File: src/rtl/inst_predecode_queue.sv
// Instruction queue that classifies each word as it is written.
// Multi-slot enqueue at the tail, multi-slot presentation at the head.
module inst_predecode_queue #(
  parameter int FETCH_W    = 2,
  parameter int ISSUE_W    = 2,
  parameter int DEPTH      = 8,
  parameter int ENABLE_EXT = 0
) (
  input  logic                       clk,
  input  logic                       rst,
  input  logic                       flush,
  input  logic [FETCH_W-1:0]         in_valid,
  input  logic [32*FETCH_W-1:0]      in_inst,
  input  logic [32*FETCH_W-1:0]      in_pc,
  output logic                       in_ready,
  output logic [ISSUE_W-1:0]         out_valid,
  output logic [32*ISSUE_W-1:0]      out_inst,
  output logic [32*ISSUE_W-1:0]      out_pc,
  output logic [4*ISSUE_W-1:0]       out_class,
  input  logic [$clog2(ISSUE_W):0]   deq_num,
  output logic [$clog2(DEPTH):0]     count
);

  localparam int AW = $clog2(DEPTH);
  localparam int CW = AW + 1;
  localparam logic EXT = (ENABLE_EXT != 0);

  localparam logic [3:0] C_ILL  = 4'd0;
  localparam logic [3:0] C_ALUR = 4'd1;
  localparam logic [3:0] C_ALUI = 4'd2;
  localparam logic [3:0] C_BR   = 4'd3;
  localparam logic [3:0] C_RBR  = 4'd4;
  localparam logic [3:0] C_RLNK = 4'd5;
  localparam logic [3:0] C_J    = 4'd6;
  localparam logic [3:0] C_JAL  = 4'd7;
  localparam logic [3:0] C_JR   = 4'd8;
  localparam logic [3:0] C_JALR = 4'd9;
  localparam logic [3:0] C_LD   = 4'd10;
  localparam logic [3:0] C_ST   = 4'd11;

  function automatic logic [3:0] classify(input logic [31:0] w);
    logic [5:0] op;
    logic [5:0] fn;
    logic [4:0] rt;
    logic [3:0] c;
    op = w[31:26];
    fn = w[5:0];
    rt = w[20:16];
    c  = C_ILL;
    case (op)
      6'h00:
        case (fn)
          6'h20, 6'h21, 6'h22, 6'h24,
          6'h25, 6'h26, 6'h27: c = C_ALUR;
          6'h08: c = C_JR;
          6'h09: c = C_JALR;
          6'h00, 6'h02, 6'h03, 6'h04,
          6'h06, 6'h07, 6'h2a, 6'h2b:
            if (EXT) c = C_ALUR;
          default: c = C_ILL;
        endcase
      6'h01:
        case (rt)
          5'h00, 5'h01: c = C_RBR;
          5'h10, 5'h11: c = C_RLNK;
          default:      c = C_ILL;
        endcase
      6'h02: c = C_J;
      6'h03: c = C_JAL;
      6'h04, 6'h05, 6'h06, 6'h07: c = C_BR;
      6'h08, 6'h0c, 6'h0d, 6'h0e: c = C_ALUI;
      6'h0a, 6'h0b, 6'h0f:
        if (EXT) c = C_ALUI;
      6'h20, 6'h21, 6'h23, 6'h24, 6'h25:
        if (EXT) c = C_LD;
      6'h28, 6'h29, 6'h2b:
        if (EXT) c = C_ST;
      default: c = C_ILL;
    endcase
    return c;
  endfunction

  logic [31:0]   mem_inst [DEPTH];
  logic [31:0]   mem_pc   [DEPTH];
  logic [3:0]    mem_cls  [DEPTH];
  logic [AW-1:0] head;
  logic [AW-1:0] tail;
  logic [CW-1:0] free_n;
  logic [CW-1:0] n_acc;
  logic [CW-1:0] n_deq;
  logic [CW-1:0] deq_ext;
  logic [CW-1:0] lim;
  logic          run;

  assign free_n   = CW'(DEPTH) - count;
  assign in_ready = free_n >= CW'(FETCH_W);

  // Only the leading run of valid slots is taken.
  always_comb begin
    n_acc = '0;
    run   = in_ready;
    for (int i = 0; i < FETCH_W; i++) begin
      run = run & in_valid[i];
      if (run) n_acc = n_acc + CW'(1);
    end
  end

  always_comb begin
    deq_ext = CW'(deq_num);
    lim     = (count < CW'(ISSUE_W)) ? count : CW'(ISSUE_W);
    n_deq   = (deq_ext < lim) ? deq_ext : lim;
  end

  always_ff @(posedge clk) begin
    for (int i = 0; i < FETCH_W; i++) begin
      if (!rst && !flush && CW'(i) < n_acc) begin
        mem_inst[tail + AW'(i)] <= in_inst[32*i +: 32];
        mem_pc[tail + AW'(i)]   <= in_pc[32*i +: 32];
        mem_cls[tail + AW'(i)]  <= classify(in_inst[32*i +: 32]);
      end
    end
  end

  always_ff @(posedge clk) begin
    if (rst || flush) begin
      head  <= '0;
      tail  <= '0;
      count <= '0;
    end else begin
      head  <= head + AW'(n_deq);
      tail  <= tail + AW'(n_acc);
      count <= count + n_acc - n_deq;
    end
  end

  always_comb begin
    out_valid = '0;
    out_inst  = '0;
    out_pc    = '0;
    out_class = '0;
    for (int i = 0; i < ISSUE_W; i++) begin
      if (count > CW'(i)) begin
        out_valid[i]        = 1'b1;
        out_inst[32*i +: 32] = mem_inst[head + AW'(i)];
        out_pc[32*i +: 32]   = mem_pc[head + AW'(i)];
        out_class[4*i +: 4]  = mem_cls[head + AW'(i)];
      end
    end
  end

endmodule

File: config.mk
export PLATFORM = asap7
export DESIGN_NAME = inst_predecode_queue
export DESIGN_NICKNAME = d
export VERILOG_FILES = /design/src/rtl/inst_predecode_queue.sv
export SDC_FILE = /design/constraint.sdc
export NUM_CORES = 1
export LEC_CHECK = 0
export BUFFER_PORTS_ARGS = -buffer_cell BUFx2_ASAP7_75t_R
export CORE_ASPECT_RATIO = 0.7
export CORE_UTILIZATION = 55
export CORNER = BC
export DETAILED_ROUTE_END_ITERATION = 10
export PLACE_DENSITY_LB_ADDON = 0.15
export SLEW_MARGIN = 20
export SYNTH_ARGS = -nofsm -noshare
export SYNTH_HDL_FRONTEND = slang
export SYNTH_SLANG_ARGS = --single-unit
export TNS_END_PERCENT = 10
File: constraint.sdc
# times in ps, capacitances in fF
create_clock -name clk -period 330 [get_ports clk]
set_input_delay 66 -clock clk [delete_from_list [all_inputs] [get_ports clk]]
set_output_delay 66 -clock clk [all_outputs]
set_load 1 [all_outputs]
* Word-level counts from Yosys, hierarchy flattened
Memories as Yosys holds them, arrays and structs flattened. A register that Yosys moved wholly into a read port is not among the register bits. Cells that the tools add are included.
Storage, ports and cells: logic and storage cells 116, RAM bits 544, memory bits (read-only) 0, bits of input ports 135, memories kept 3, latch bits 0, register bits 10
Memories:
- mem_inst | depth 8, width 32, rd ports 2, clocked after memory_dff 1, wr ports 2, line 83 | logic [31:0] mem_inst [DEPTH];
- mem_pc | depth 8, width 32, rd ports 2, clocked after memory_dff 1, wr ports 2, line 84 | logic [31:0] mem_pc [DEPTH];
- mem_cls | depth 8, width 4, rd ports 2, clocked after memory_dff 1, wr ports 2, line 85 | logic [3:0] mem_cls [DEPTH];
Cells by class: reductions and logical operators 20, $lt $le $gt $ge 7, shift-type cells 0, $mul 0, eq/ne operators 46, div/mod/pow operators 0, $add $sub $neg 8, multiplexer cells 27, bitwise gates (word level) 2
Operator list (number):
- $mux W32 | 4
- $eq A6 B6 Y1 const B | 14
- $eq A6 B4 Y1 const B | 12
- $eq A6 B3 Y1 const B | 8
- $pmux W4 S6 | 2
- $mux W4 | 7
- $eq A6 B2 Y1 const B | 4
- $pmux W4 S3 | 2
- $eq A5 B5 Y1 const B | 4
- $reduce_or A4 Y1 | 4
- $reduce_or A7 Y1 | 2
- $eq A6 B1 Y1 const B | 2
- $logic_not A6 Y1 | 2
- $pmux W3 S2 | 2
- $eq A5 B1 Y1 const B | 2
- $logic_not A5 Y1 | 2
- $mux W3 | 3
- $gt A4 B1 Y1 const B | 2
- $lt A1 B4 Y1 const A | 2
- $reduce_or A2 Y1 | 4
- $mux W1 | 7
- $add A3 B1 Y3 const B | 2
- $add A3 B3 Y3 | 2
- $add A4 B1 Y4 const B | 1
- other kinds (10) | 14

* Logic depth before layout (Yosys ltp)
Gate-level depths: netlist (run 1).
word-level depth 10, gate-level depth with buffers 11, gate-level depth less buffers 11

* Worst setup path before layout (run 1)
OpenSTA, ideal clock, no wires.
kind reg-to-reg, start reg count[1], end reg count[3], stages on the path, launching flop included 12, library setup time 15.0 ps, path slack 35.5 ps, required time 315.0 ps, period minus slack after synthesis 294.5 ps, arrival 279.5 ps, path buffers 0, path through DFFHQNx1 -> AND3x1 -> INVx1 -> NAND2x1 -> OA211x2 -> XNOR2x2 -> NOR2x1 -> FAx1 -> FAx1 -> XNOR2x2 -> XNOR2x2 -> AND2x2
On the way: cells in the longest elaborated chain, start to end 8, elaborated cells on any way between the ends 13
RTL lines:
- from (decl) | line 21 | output logic [$clog2(DEPTH):0] count
- from (signal assigned) | line 132 | count <= count + n_acc - n_deq;
- $sub A4 B4 Y4 | line 95 | assign free_n = CW'(DEPTH) - count;
- $ge A4 B2 Y1 | line 96 | assign in_ready = free_n >= CW'(FETCH_W);
- $and A1 B1 Y1 | line 103 | run = run & in_valid[i];
- $mux W1 | line 104 | if (run) n_acc = n_acc + CW'(1);
- $add A4 B1 Y4 | line 104
- $mux W4 | line 104
- $add A4 B4 Y4 | line 132
- $sub A4 B4 Y4 (*) | line 132
Mark *: on every way between the ends. The rest lies on a longest branch, timed or not. A chain may end at the register's enable or synchronous reset.

* Worst setup path in the final report (run 1)
start reg head[0], end out out_inst[41]
On the way: cells in the longest elaborated chain, start to end 3
RTL lines:
- from (decl) | line 86 | logic [AW-1:0] head;
- from (signal assigned) | line 130 | head <= head + AW'(n_deq);
- $add A3 B1 Y3 | line 144 | out_inst[32*i +: 32] = mem_inst[head + AW'(i)];
- $mem_v2 Z8 W32
- $mux W32 | line 142 | if (count > CW'(i)) begin
- to (decl) | line 17 | output logic [32*ISSUE_W-1:0] out_inst,
Every way passes these cells.

==> results of run 1 <==
[repair_timing]
item | 4_1_cts | 5_1_grt
endpoints found under the setup margin | 136 | 137
pin swaps | 53 | 103
endpoints found under the hold margin | 43 | 0
setup buffers | 13 | 36
resized for setup | 118 | 123
gates cloned | 9 | 14
hold buffers | 10 | 0
[worst reg2reg max path, delay by kind of cell (launching register included)]
| family | cells | stage delay [ps] |
|---|---|---|
| AOI/OAI and AO/OA | 2 | 35 |
| and+or+nand+nor | 3 | 152 |
| buffers and inverters | 3 | 84 |
| DFF | 1 | 47 |
[per-layer routing]
layer | up-vias | GRT usage | wire (um)
M1 | 16794 | - | -
M2 | 26755 | 0.461 | 6050
M3 | 6319 | 0.353 | 8580
M4 | 683 | 0.0692 | 3900
M5 | 16 | 0.0384 | 672
M6 | 2 | 0 | 9
M7 | - | 0 | 0
[power by group through the flow]
| stage | sequential (mW) | clock [mW] | combinational [mW] |
|---|---|---|---|
| 3_3_place_gp | 4.24 | 0 | 6.50 |
| 5_1_grt | 4.18 | 2.11 | 7.24 |
| 3_5_place_dp | 4.23 | 0 | 6.53 |
| 6_report | 4.15 | 2.07 | 7.01 |
| 4_1_cts | 4.14 | 2.05 | 6.72 |
| 2_1_floorplan | 4.15 | 0 | 5.11 |
[cell families (layout without fill, tap and decap cells)]
group	Yosys count	count (layout)
adders and majority gates	3	3
xor gates and xnor gates	10	10
buffers and inverters	888	975
DFF	554	554
and+or+nand+nor	697	697
AOI/OAI and AO/OA	2299	2299
[area by class of cell]
type                    count  area [um2]
inverters                 334        14.9
clock inverters             9        1.31
clock buffers              43        12.2
repair buffers            589        63.8
fillers                  5345         403
multi-input cells        3009         338
well taps                 246        7.17
flip-flops and latches    554         162
[synthesized netlist by cell type, drive strengths merged (9+ instances only)]
library cell	n
BUF	554
DFFHQN	554
AOI21	522
OA21	487
AO221	482
OA211	476
INV	334
NAND2	294
AO21	224
OR3	172
AND3	92
AND2	77
NOR2	41
OA22	38
OAI22	37
OA222	17
OR4	9
[path summary, 6_finish.rpt]
kind | startpoint | endpoint | slack [ps] | cells after the start
hold reg to reg | mem_cls[4][2]$_DFFE_PP_ | mem_cls[4][2]$_DFFE_PP_ | 54 | 2
hold / removal | in_pc[54] | mem_pc[1][22]$_DFFE_PP_ | 4 | 2
setup / recovery | head[0]$_SDFF_PP0_ | out_inst[41] | -66 | 8
setup reg to reg | count[2]$_SDFF_PP0_ | mem_inst[0][19]$_DFFE_PP_ | 7 | 8
[sequential cells by signal (all words and copies together) (netlist names)]
| register | count |
|---|---|
| count | 4 |
| head | 3 |
| mem_cls | 32 |
| mem_inst | 256 |
| mem_pc | 256 |
| tail | 3 |
[stage by stage]
step | total power, mW | worst slack [ps] | TNS [ps] | cell area [um2] | std cells
global placement | 10.7 | 19.6 | 0 | 568 | 4652
global route | 13.5 | -71.7 | -6787 | 600 | 4784
finish | 13.2 | -65.8 | -6145 | 600 | 4784
floorplan | 9.26 | 35.5 | 0 | 555 | 4451
detailed placement | 10.8 | 10.7 | 0 | 568 | 4652
CTS | 12.9 | -49.4 | -5231 | 590 | 4736
==> summary.md, run 1 <==
| Metric | Value |
|---|---|
| Outcome | finished with violations |
| Failing checks | negative setup slack |
| HPWL Detailed | around 12 mm |
| Synth cell types | 37 |
| Fin util | 0.598 |
| Req. time, crit path | 264 ps |
| CTS Sinks | ~550 |
| Hold Violations, Final | 0 |
| Post-synth ARST share | 0 |
| DIE HEIGHT | ~29 um |
| Clock Path Buffers | 3 |
| Endpoints failing setup | approximately 140 |
| Setup ws final | -65.8 ps |
| Ys Warns | 1 |
| Simple-gate share of the synthesized area | 0.111 |
| Fin crit share | 1.20 |
| Sequential cell fraction of total power | 0.314 |
| Setup crit end kind | primary output |
| Clk root buf | BUFx8 |
| Syn_area_per_cell | roughly 0.12 um2 |
| CP startpoint kind | flop |
| Clock-pin slew on the worst setup and hold paths | between 20 and 25 ps |
| Synth area leaders | DFFHQNx1 29%, AO221x1 13%, AOI21x1 11% |
| Switching Share | 0.355 |
| Most common cell after layout, fill and taps aside | DFFHQNx1 |
| Layout cell share with drive strength beyond 1 | 0.397 |
| CP max stage cell | OA211x2 |
| First-pass GRT wire length | between 20 and 30 mm |
| # port buffers | between 200 and 300 |
| Slew headroom | 0.366 |
| Pre-antenna DRT Iters | 6 |
| Ys flop type | DFFHQNx1 |
| Pwr dens | roughly 22000 mW/mm2 |
| Antenna cells | 0 |
| Gate Count Post-Synth | 4451 |
| Largest net degree at the start of global routing | between 80 and 90 |
| Chip width | approximately 40 um |
| Via Count | between 50k and 60k |
| Sequential area share after synthesis | 0.291 |
| Peak Freq | between 2000 and 3000 MHz |
| Post-synthesis xor/xnor area fraction | 0.00289 |
| Layout Area Growth over Synthesis | 8.06% |
| CP Data Arrival Time | ~330 ps |
| Global route overflow | 0 |
| Slew Limit Fails | 0 |
| Skew-Pair Late Insertion Delay | 85 ps |
| Int Power | about 8.5 mW |
| RSZ-0062 raised after global routing | true |
| Htree depth | 1 |
| Measured slew at the worst slew-check pin | around 200 ps |
| Num CTS Buffers | 29 |
| NetSw | between 4 and 5 mW |
| CP Cell Sequence | BUFx3 > BUFx16f > OA211x2 > INVx2 > OA21x2 > AO221x1 > INVx1 > BUFx3 |
| Fin nets | ~4.7k |
| LEAKAGE | roughly 430 nW |
| Mapped cell area | ~550 um2 |
| Vias in the first global route | approximately 42k |
| Largest area contributor in the netlist | DFFHQNx1 |
| Core ar. | between 0.001 and 0.0015 mm2 |
| DR DRC count | 0 |
| Setup Skew | approximately 13 ps |
| Post-DRT Antenna Nets | 0 |
| Worst-path fanout max | 37 |
| Crit Path Category | reg -> out |
| Placer congestion estimate | around 0.6 |
| Vias/cell | around 11 |
| Most frequent cells in the layout | 550 x DFFHQNx1, 522 x AOI21x1, 487 x OA21x2 |
| Logic pwr share | 0.530 |
| Share of the synthesized area in the top cell type | 0.291 |
| Hold crit path type | in -> reg |
| Aggregate routed wire length | just under 20 mm |
| Max rail drop VDD | a little under 9000 uV |
| Post-synthesis compound-gate area fraction | 0.490 |
| Largest delay share family, worst path | compound AO/OA/AOI/OAI gates |
| Initial Utilization | 0.553 |
| Worst path max stage delay | 60 ps |
| MaxCap Viol Count | 0 |
| Largest family of logic cells by synthesized area | compound AO/OA/AOI/OAI gates |
| GRT Total Usage | 0.188 |
| Routed length per instance | about 4.0 um |
| Worst hold slack | about 3.6 ps |
| Post-synth net total | 4589 |
| WP buf/inv | 5 |
| Die Area | roughly 0.0011 mm2 |
| Adder-cell share of the synthesized area | 0.00110 |
| Minimum clock period | between 300 and 400 ps |
| CTS tree | done |
| FF+latch count, synth | roughly 550 |
| Clk pwr share | 0.156 |
| IO Pins | between 200 and 300 |
| Most used cell, CP | BUFx3 |
| Starting DRT DRC Count | around 2.4k |
| # rows | 98 |
(Power assumes the default switching activity.)
==> inputs of run 2 (changes only) <==
--- a/config.mk
+++ b/config.mk
@@ -6,8 +6,10 @@
 export NUM_CORES = 1
 export LEC_CHECK = 0
 export BUFFER_PORTS_ARGS = -buffer_cell BUFx2_ASAP7_75t_R
+export CELL_PAD_IN_SITES_DETAIL_PLACEMENT = 1
+export CELL_PAD_IN_SITES_GLOBAL_PLACEMENT = 2
 export CORE_ASPECT_RATIO = 0.7
-export CORE_UTILIZATION = 55
+export CORE_UTILIZATION = 41
 export CORNER = BC
 export DETAILED_ROUTE_END_ITERATION = 10
 export PLACE_DENSITY_LB_ADDON = 0.15
==> run 2 against run 1 <==
Against the previous run: the run still ends with negative setup slack unresolved; via count increased by 0.38%; routed wire length rose by 13%; design area up 0.11%; maximum frequency fell by 1.5%; setup slack worse by 6.0 ps; global-route usage decreased by 2.6 points; non-clock buffer count shrank 42; largest cell class unchanged; critical path depth down 1; register-to-register slack improved by 4 ps.
==> summary.md, run 2 (synthesis gave the netlist of run 1 again) <==
| Metric | Value |
|---|---|
| Vias/cell | 10.6 (about the same) |
| Most frequent cells in the layout | 551 x DFFHQNx1, 522 x AOI21x1, 487 x OA21x2 (was 550 x DFFHQNx1, 522 x AOI21x1, 487 x OA21x2) |
| Antenna cells | 0 (unchanged) |
| Req. time, crit path | 264 ps (about the same) |
| Crit Path Category | reg -> out (unchanged) |
| R2r worst-path depth | 8 (unchanged) |
| Layout Area Growth over Synthesis | 8.18% (was 8.06%) |
| DR DRC count | 0 (unchanged) |
| IO Pins | 278 (unchanged) |
| RSZ-0062 raised after global routing | true (unchanged) |
| Core ar. | 0.00134 mm2 (was 0.00100 mm2) |
| Peak Freq | 2490 MHz (was 2530 MHz) |
| Global route overflow | 0 (unchanged) |
| Initial Utilization | 0.414 (was 0.553) |
| M4 wire length | 3.20 mm (was 3.90 mm) |
| Fin crit share | 1.22 (was 1.20) |
| R2R Path Start | count[2]$_SDFF_PP0_ (unchanged) |
| Layout cell share with drive strength beyond 1 | 0.391 (was 0.397) |
| Pre-antenna DRT Iters | 6 (unchanged) |
| Reg-to-reg endpoint | mem_cls[1][3]$_DFFE_PP_ (was mem_inst[0][19]$_DFFE_PP_) |
| Minimum clock period | 402 ps (was 396 ps) |
| Endpoints failing setup | 136 (unchanged) |
| Starting DRT DRC Count | 2028 (was 2352) |
| Aggregate routed wire length | 21.6 mm (was 19.2 mm) |
| Hold Path Cell Cnt | 3 (was 2) |
| WL M3 | 9.71 mm (was 8.58 mm) |
| Failing checks | negative setup slack (unchanged) |
| LEAKAGE | 426 nW (was 430 nW) |
| Largest net degree at the start of global routing | 128 (was 88) |
| Clock-pin slew on the worst setup and hold paths | 15 ps (was 22 ps) |
| Post-route cell area | 600 um2 (about the same) |
| Clk root buf | BUFx16f (was BUFx8) |
| Setup crit end | out_inst[19] (was out_inst[41]) |
| # port buffers | 277 (unchanged) |
| Biggest regs | mem_inst x256, mem_pc x256, mem_cls x32 (unchanged) |
| Routed length per instance | 4.52 um (was 4.02 um) |
| Fin util | 0.448 (was 0.598) |
| CTS tree | done (unchanged) |
| Num CTS Buffers | 31 (was 29) |
| CP startpoint kind | flop (unchanged) |
| Fin nets | 4615 (was 4655) |
| Skew-Pair Late Insertion Delay | 74 ps (was 85 ps) |
| Vias in the first global route | 42.4k (was 41.7k) |
| Setup ws final | -71.8 ps (was -65.8 ps) |
| Worst path max stage delay | 56 ps (was 60 ps) |
| MaxCap Viol Count | 0 (unchanged) |
| Reg2reg setup slack | 11 ps (was 7 ps) |
| Hold Violations, Final | 0 (unchanged) |
| CTS Sinks | 554 (unchanged) |
| Slew Limit Fails | 0 (unchanged) |
| CP Cell Sequence | BUFx6f > BUFx6f > BUFx16f > OA211x2 > OR3x1 > OA211x2 > BUFx2 (was BUFx3 > BUFx16f > OA211x2 > INVx2 > OA21x2 > AO221x1 > INVx1 > BUFx3) |
| Worst hold start | flush (was in_pc[54]) |
| # rows | 113 (was 98) |
| Placer congestion estimate | 0.587 (was 0.610) |
| DIE HEIGHT | 32.8 um (was 28.6 um) |
| Htree depth | 1 (unchanged) |
| Worst-path fanout max | 52 (was 37) |
| Hold crit path type | in -> reg (unchanged) |
| CP max stage cell | DFFHQNx3 (was OA211x2) |
| HPWL Detailed | 13.1 mm (was 11.8 mm) |
| First-pass GRT wire length | 29.5 mm (was 26.8 mm) |
| Pwr dens | 22900 mW/mm2 (was 22100 mW/mm2) |
| Most common cell after layout, fill and taps aside | DFFHQNx1 (unchanged) |
| Hold_buf cts | 0 (was 10) |
| Setup crit end kind | primary output (unchanged) |
| Clock Path Buffers | 3 (unchanged) |
| Die Area | 0.00151 mm2 (was 0.00114 mm2) |
| Post-DRT Antenna Nets | 0 (unchanged) |
| GRT Total Usage | 0.162 (was 0.188) |
| CP Data Arrival Time | 336 ps (was 330 ps) |
| Max rail drop VDD | 11800 uV (was 8910 uV) |
| Chip width | 46.0 um (was 40.0 um) |
| Via Count | 50.8k (was 50.6k) |
| Setup Skew | 9.36 ps (was 12.8 ps) |
| CP startpoint | head[1]$_SDFF_PP0_ (was head[0]$_SDFF_PP0_) |
| Slew headroom | 0.294 (was 0.366) |
| Outcome | finished with violations (unchanged) |
| Placed Area | 569 um2 (was 568 um2) |
| M2 WL | 8.15 mm (was 6.05 mm) |
| Measured slew at the worst slew-check pin | 226 ps (was 203 ps) |
## run 2: cell types whose count changed in the layout (fill, tap and decap cells not counted), moves of 5 or more
| cell | change |
|---|---|
| BUFx6f | +5 |
| BUFx3 | -48 |
| BUFx2 | +9 |
| BUFx12f | -9 |
| BUFx24 | +31 |
| AND2x4 | -5 |
| BUFx16f | -24 |
## run 2: stage by stage
step,setup TNS [ps],setup slack [ps],power [mW],hold WS (ps),std cells
floorplan,0,35.5,9.26,51.1,4451
global placement,0,21.8,10.9,53.1,4690
detailed placement,0,19.7,10.9,52.8,4690
CTS,-4899,-43.7,13.7,1.68,4763
global route,-6292,-62.0,14.1,7.99,4784
finish,-5660,-71.8,13.8,12.7,4784
## run 2: final cells by class
type	instances	area, um2
clock inverter	11	0.889
sequential	554	162
inverter	334	14.8
multi-input combinational	3009	338
tap	283	8.25
timing repair buffer	547	58.4
fill	8318	739
clock buffer	46	17.8
## run 2: how the worst min path moves through the flow
| stage | to |
|---|---|
| floorplan | mem_cls[4][2]$_DFFE_PP_ |
| global placement | mem_cls[4][2]$_DFFE_PP_ |
| detailed placement | mem_cls[4][2]$_DFFE_PP_ |
| CTS | mem_pc[2][22]$_DFFE_PP_ |
| global route | count[1]$_SDFF_PP0_ |
| finish | count[1]$_SDFF_PP0_ |
## run 2: repair_timing
item,4_1_cts,5_1_grt
pin swaps,42,58
cloned,3,7
setup endpoints to repair,136,136
setup buffers,13,14
resized for setup,133,61
## run 2: layer usage
layer | share of wire | global-route usage | vias up
M7 | 0 | 0 | -
M6 | 0.00023 | 0 | 0
M5 | 0.026 | 0.0235 | 6
M4 | 0.15 | 0.0457 | 463
M3 | 0.45 | 0.308 | 4959
M2 | 0.38 | 0.415 | 28618
M1 | - | - | 16717
## run 2: report_power, final
group / switching (mW) / internal (mW) / leakage, nW
clock network: 1.03 / 1.64 / 19.0
registers: 0.600 / 3.55 / 76.1
logic: 3.16 / 3.78 / 331
## run 2: critical path: cells and delay by family, from the launching register on
family,cells,cell delay [ps]
AOI/OAI and AO/OA,2,77
buffers and inverters,4,64
DFF,1,56
and+or+nand+nor,1,20
==> inputs of run 3 (changes only) <==
--- a/config.mk
+++ b/config.mk
@@ -8,7 +8,7 @@
 export BUFFER_PORTS_ARGS = -buffer_cell BUFx2_ASAP7_75t_R
 export CELL_PAD_IN_SITES_DETAIL_PLACEMENT = 1
 export CELL_PAD_IN_SITES_GLOBAL_PLACEMENT = 2
-export CORE_ASPECT_RATIO = 0.7
+export CORE_ASPECT_RATIO = 1.75
 export CORE_UTILIZATION = 41
 export CORNER = BC
 export DETAILED_ROUTE_END_ITERATION = 10
==> run 3 against run 2 <==
Against the previous run: critical endpoint is now out_pc[6]; design area rose by 2.3%; largest power group unchanged; die area rose by 0.22%; cell count rose by 4.9%; the flow still finishes with violations (negative setup slack); flip-flop and latch count did not move; largest cell class unchanged; sequential share of layout area fell by 0.62 points; clock skew fell by 0.62 ps; utilization rose by 0.98 points; sequential power barely moved; routed wire length rose by 5.3%; via count rose by 1.3%; non-clock buffer count rose by 69; combinational power rose by 5.5%.
==> summary.md, run 3 (synthesis gave the netlist of run 1 again) <==
| Metric | Value |
|---|---|
| Outcome | finished with violations (unchanged) |
| Failing checks | negative setup slack (unchanged) |
| Slew headroom | 0.434 (was 0.294) |
| Fin crit share | 1.21 (was 1.22) |
| Measured slew at the worst slew-check pin | 181 ps (was 226 ps) |
| CP max stage cell | DFFHQNx3 (unchanged) |
| M2 WL | 7.38 mm (was 8.15 mm) |
| WL M3 | 12.1 mm (was 9.71 mm) |
| Hold Violations, Final | 0 (unchanged) |
| Largest delay share family, worst path | buffers and inverters (was compound AO/OA/AOI/OAI gates) |
| Worst path max stage delay | 52 ps (was 56 ps) |
| CTS Sinks | 554 (unchanged) |
| Fin cells | 5017 (was 4784) |
| Most frequent cells in the layout | 550 x DFFHQNx1, 522 x AOI21x1, 487 x OA21x2 (was 551 x DFFHQNx1, 522 x AOI21x1, 487 x OA21x2) |
| Die Area | 0.00151 mm2 (about the same) |
| Req. time, crit path | 264 ps (about the same) |
| Layout Area Growth over Synthesis | 10.7% (was 8.18%) |
| Htree depth | 1 (unchanged) |
| CP Data Arrival Time | 332 ps (was 336 ps) |
| Post-route cell area | 614 um2 (was 600 um2) |
| Most common cell after layout, fill and taps aside | DFFHQNx1 (unchanged) |
| Fill cells | 8563 (was 8318) |
| Max rail drop VDD | 15600 uV (was 11800 uV) |
| Pre-antenna DRT Iters | 6 (unchanged) |
| Minimum clock period | 398 ps (was 402 ps) |
| M4 wire length | 2.70 mm (was 3.20 mm) |
| Vias/cell | 10.3 (was 10.6) |
| Critical Path Stages | 8 (was 7) |
| Hold Path Cell Cnt | 2 (was 3) |
| Worst-path fanout max | 30 (was 52) |
| CP Cell Sequence | BUFx6f > BUFx12f > BUFx3 > BUFx16f > OA211x2 > OR3x1 > AND3x1 > BUFx2 (was BUFx6f > BUFx6f > BUFx16f > OA211x2 > OR3x1 > OA211x2 > BUFx2) |
| Setup crit end kind | primary output (unchanged) |
| Hold_buf cts | 0 (unchanged) |
| # port buffers | 277 (unchanged) |
| Place WS | 16.6 ps (was 19.7 ps) |
| CTS tree | done (unchanged) |
| CP startpoint kind | flop (unchanged) |
| WP buf/inv | 5 (was 4) |
| Routed length per instance | 4.54 um (was 4.52 um) |
| HPWL Detailed | 13.8 mm (was 13.1 mm) |
| Post-DRT Antenna Nets | 0 (unchanged) |
| Hold crit path type | in -> reg (unchanged) |
| Antenna cells | 0 (unchanged) |
| Layout cell share with drive strength beyond 1 | 0.406 (was 0.391) |
| Chip width | 29.8 um (was 46.0 um) |
| Via Count | 51.4k (was 50.8k) |
| Initial Utilization | 0.414 (about the same) |
| Fin nets | 4683 (was 4615) |
| Starting DRT DRC Count | 1919 (was 2028) |
| Setup Skew | 8.73 ps (was 9.36 ps) |
| Placer congestion estimate | 0.601 (was 0.587) |
| RSZ-0062 raised after global routing | true (unchanged) |
| Core ar. | 0.00134 mm2 (about the same) |
| IO Pins | 278 (unchanged) |
| Biggest regs | mem_inst x256, mem_pc x256, mem_cls x32 (unchanged) |
| Tot Pwr | 13.9 mW (was 13.8 mW) |
| DR DRC count | 0 (unchanged) |
| Num CTS Buffers | 30 (was 31) |
| Skew-Pair Late Insertion Delay | 74 ps (about the same) |
| MaxCap Viol Count | 0 (unchanged) |
| Global route overflow | 0 (unchanged) |
| Crit Path Category | reg -> out (unchanged) |
| Largest net degree at the start of global routing | 117 (was 128) |
| Placed Area | 576 um2 (was 569 um2) |
| DIE HEIGHT | 50.7 um (was 32.8 um) |
| Clk root buf | BUFx16f (unchanged) |
| Peak Freq | 2510 MHz (was 2490 MHz) |
| Clock-pin slew on the worst setup and hold paths | 17 ps (was 15 ps) |
| GRT Total Usage | 0.167 (was 0.162) |
| # rows | 179 (was 113) |
| Aggregate routed wire length | 22.8 mm (was 21.6 mm) |
| First-pass GRT wire length | 30.4 mm (was 29.5 mm) |
| Clock Path Buffers | 3 (unchanged) |
| Setup ws final | -67.7 ps (was -71.8 ps) |
| Vias in the first global route | 43.8k (was 42.4k) |
| Pwr dens | 22700 mW/mm2 (was 22900 mW/mm2) |
| LEAKAGE | 443 nW (was 426 nW) |
| Placed Instances | 4872 (was 4690) |
| Endpoints failing setup | 155 (was 136) |
| R2r worst-path depth | 9 (was 8) |
| Slew Limit Fails | 0 (unchanged) |
## run 3: final timing paths
path	start	to	slack [ps]
setup / recovery	head[1]$_SDFF_PP0_	out_pc[6]	-68
hold / removal	in_inst[39]	mem_inst[7][7]$_DFFE_PP_	13
setup reg to reg	count[2]$_SDFF_PP0_	mem_cls[4][0]$_DFFE_PP_	-7
hold reg to reg	mem_cls[4][2]$_DFFE_PP_	mem_cls[4][2]$_DFFE_PP_	55
## run 3: where the power goes
part           total (mW)  switching (mW)  internal, mW
Sequential           4.15           0.602          3.55
Combinational        7.32            3.33          3.99
Clock                2.47            1.04          1.43
Total                13.9            4.97          8.97
## run 3: metrics by stage
| stage | hold slack (ps) | util | TNS (ps) |
|---|---|---|---|
| floorplan | 51.1 | - | 0 |
| global placement | 54.3 | 0.430 | 0 |
| detailed placement | 54.7 | 0.430 | 0 |
| CTS | 1.73 | 0.447 | -5501 |
| global route | 6.57 | 0.458 | -6636 |
| finish | 13.2 | 0.458 | -5678 |
## run 3: layout make-up
class                      instances  area (um2)  share of cell area
sequential                       554         162               0.263
timing repair buffer             616        68.4               0.111
clock inverter                     7       0.744             0.00121
inverter                         334        14.9              0.0243
tap                              448        13.1              0.0213
clock buffer                      49        15.8              0.0257
multi-input combinational       3009         340               0.553
## run 3: metal layers
metal	vias to the layer above	share of wire	track usage
M1	16853	-	-
M2	29422	0.32	0.362
M3	4712	0.53	0.385
M4	439	0.12	0.0279
M5	6	0.027	0.0278
M6	0	0.000088	0
M7	-	0	0
## run 3: timing repair
item	CTS	global route
cloned	5	20
gates resized for setup	123	173
setup buffers	15	50
pin swaps	23	89
setup endpoints to repair	137	136
endpoints found under the hold margin	0	0
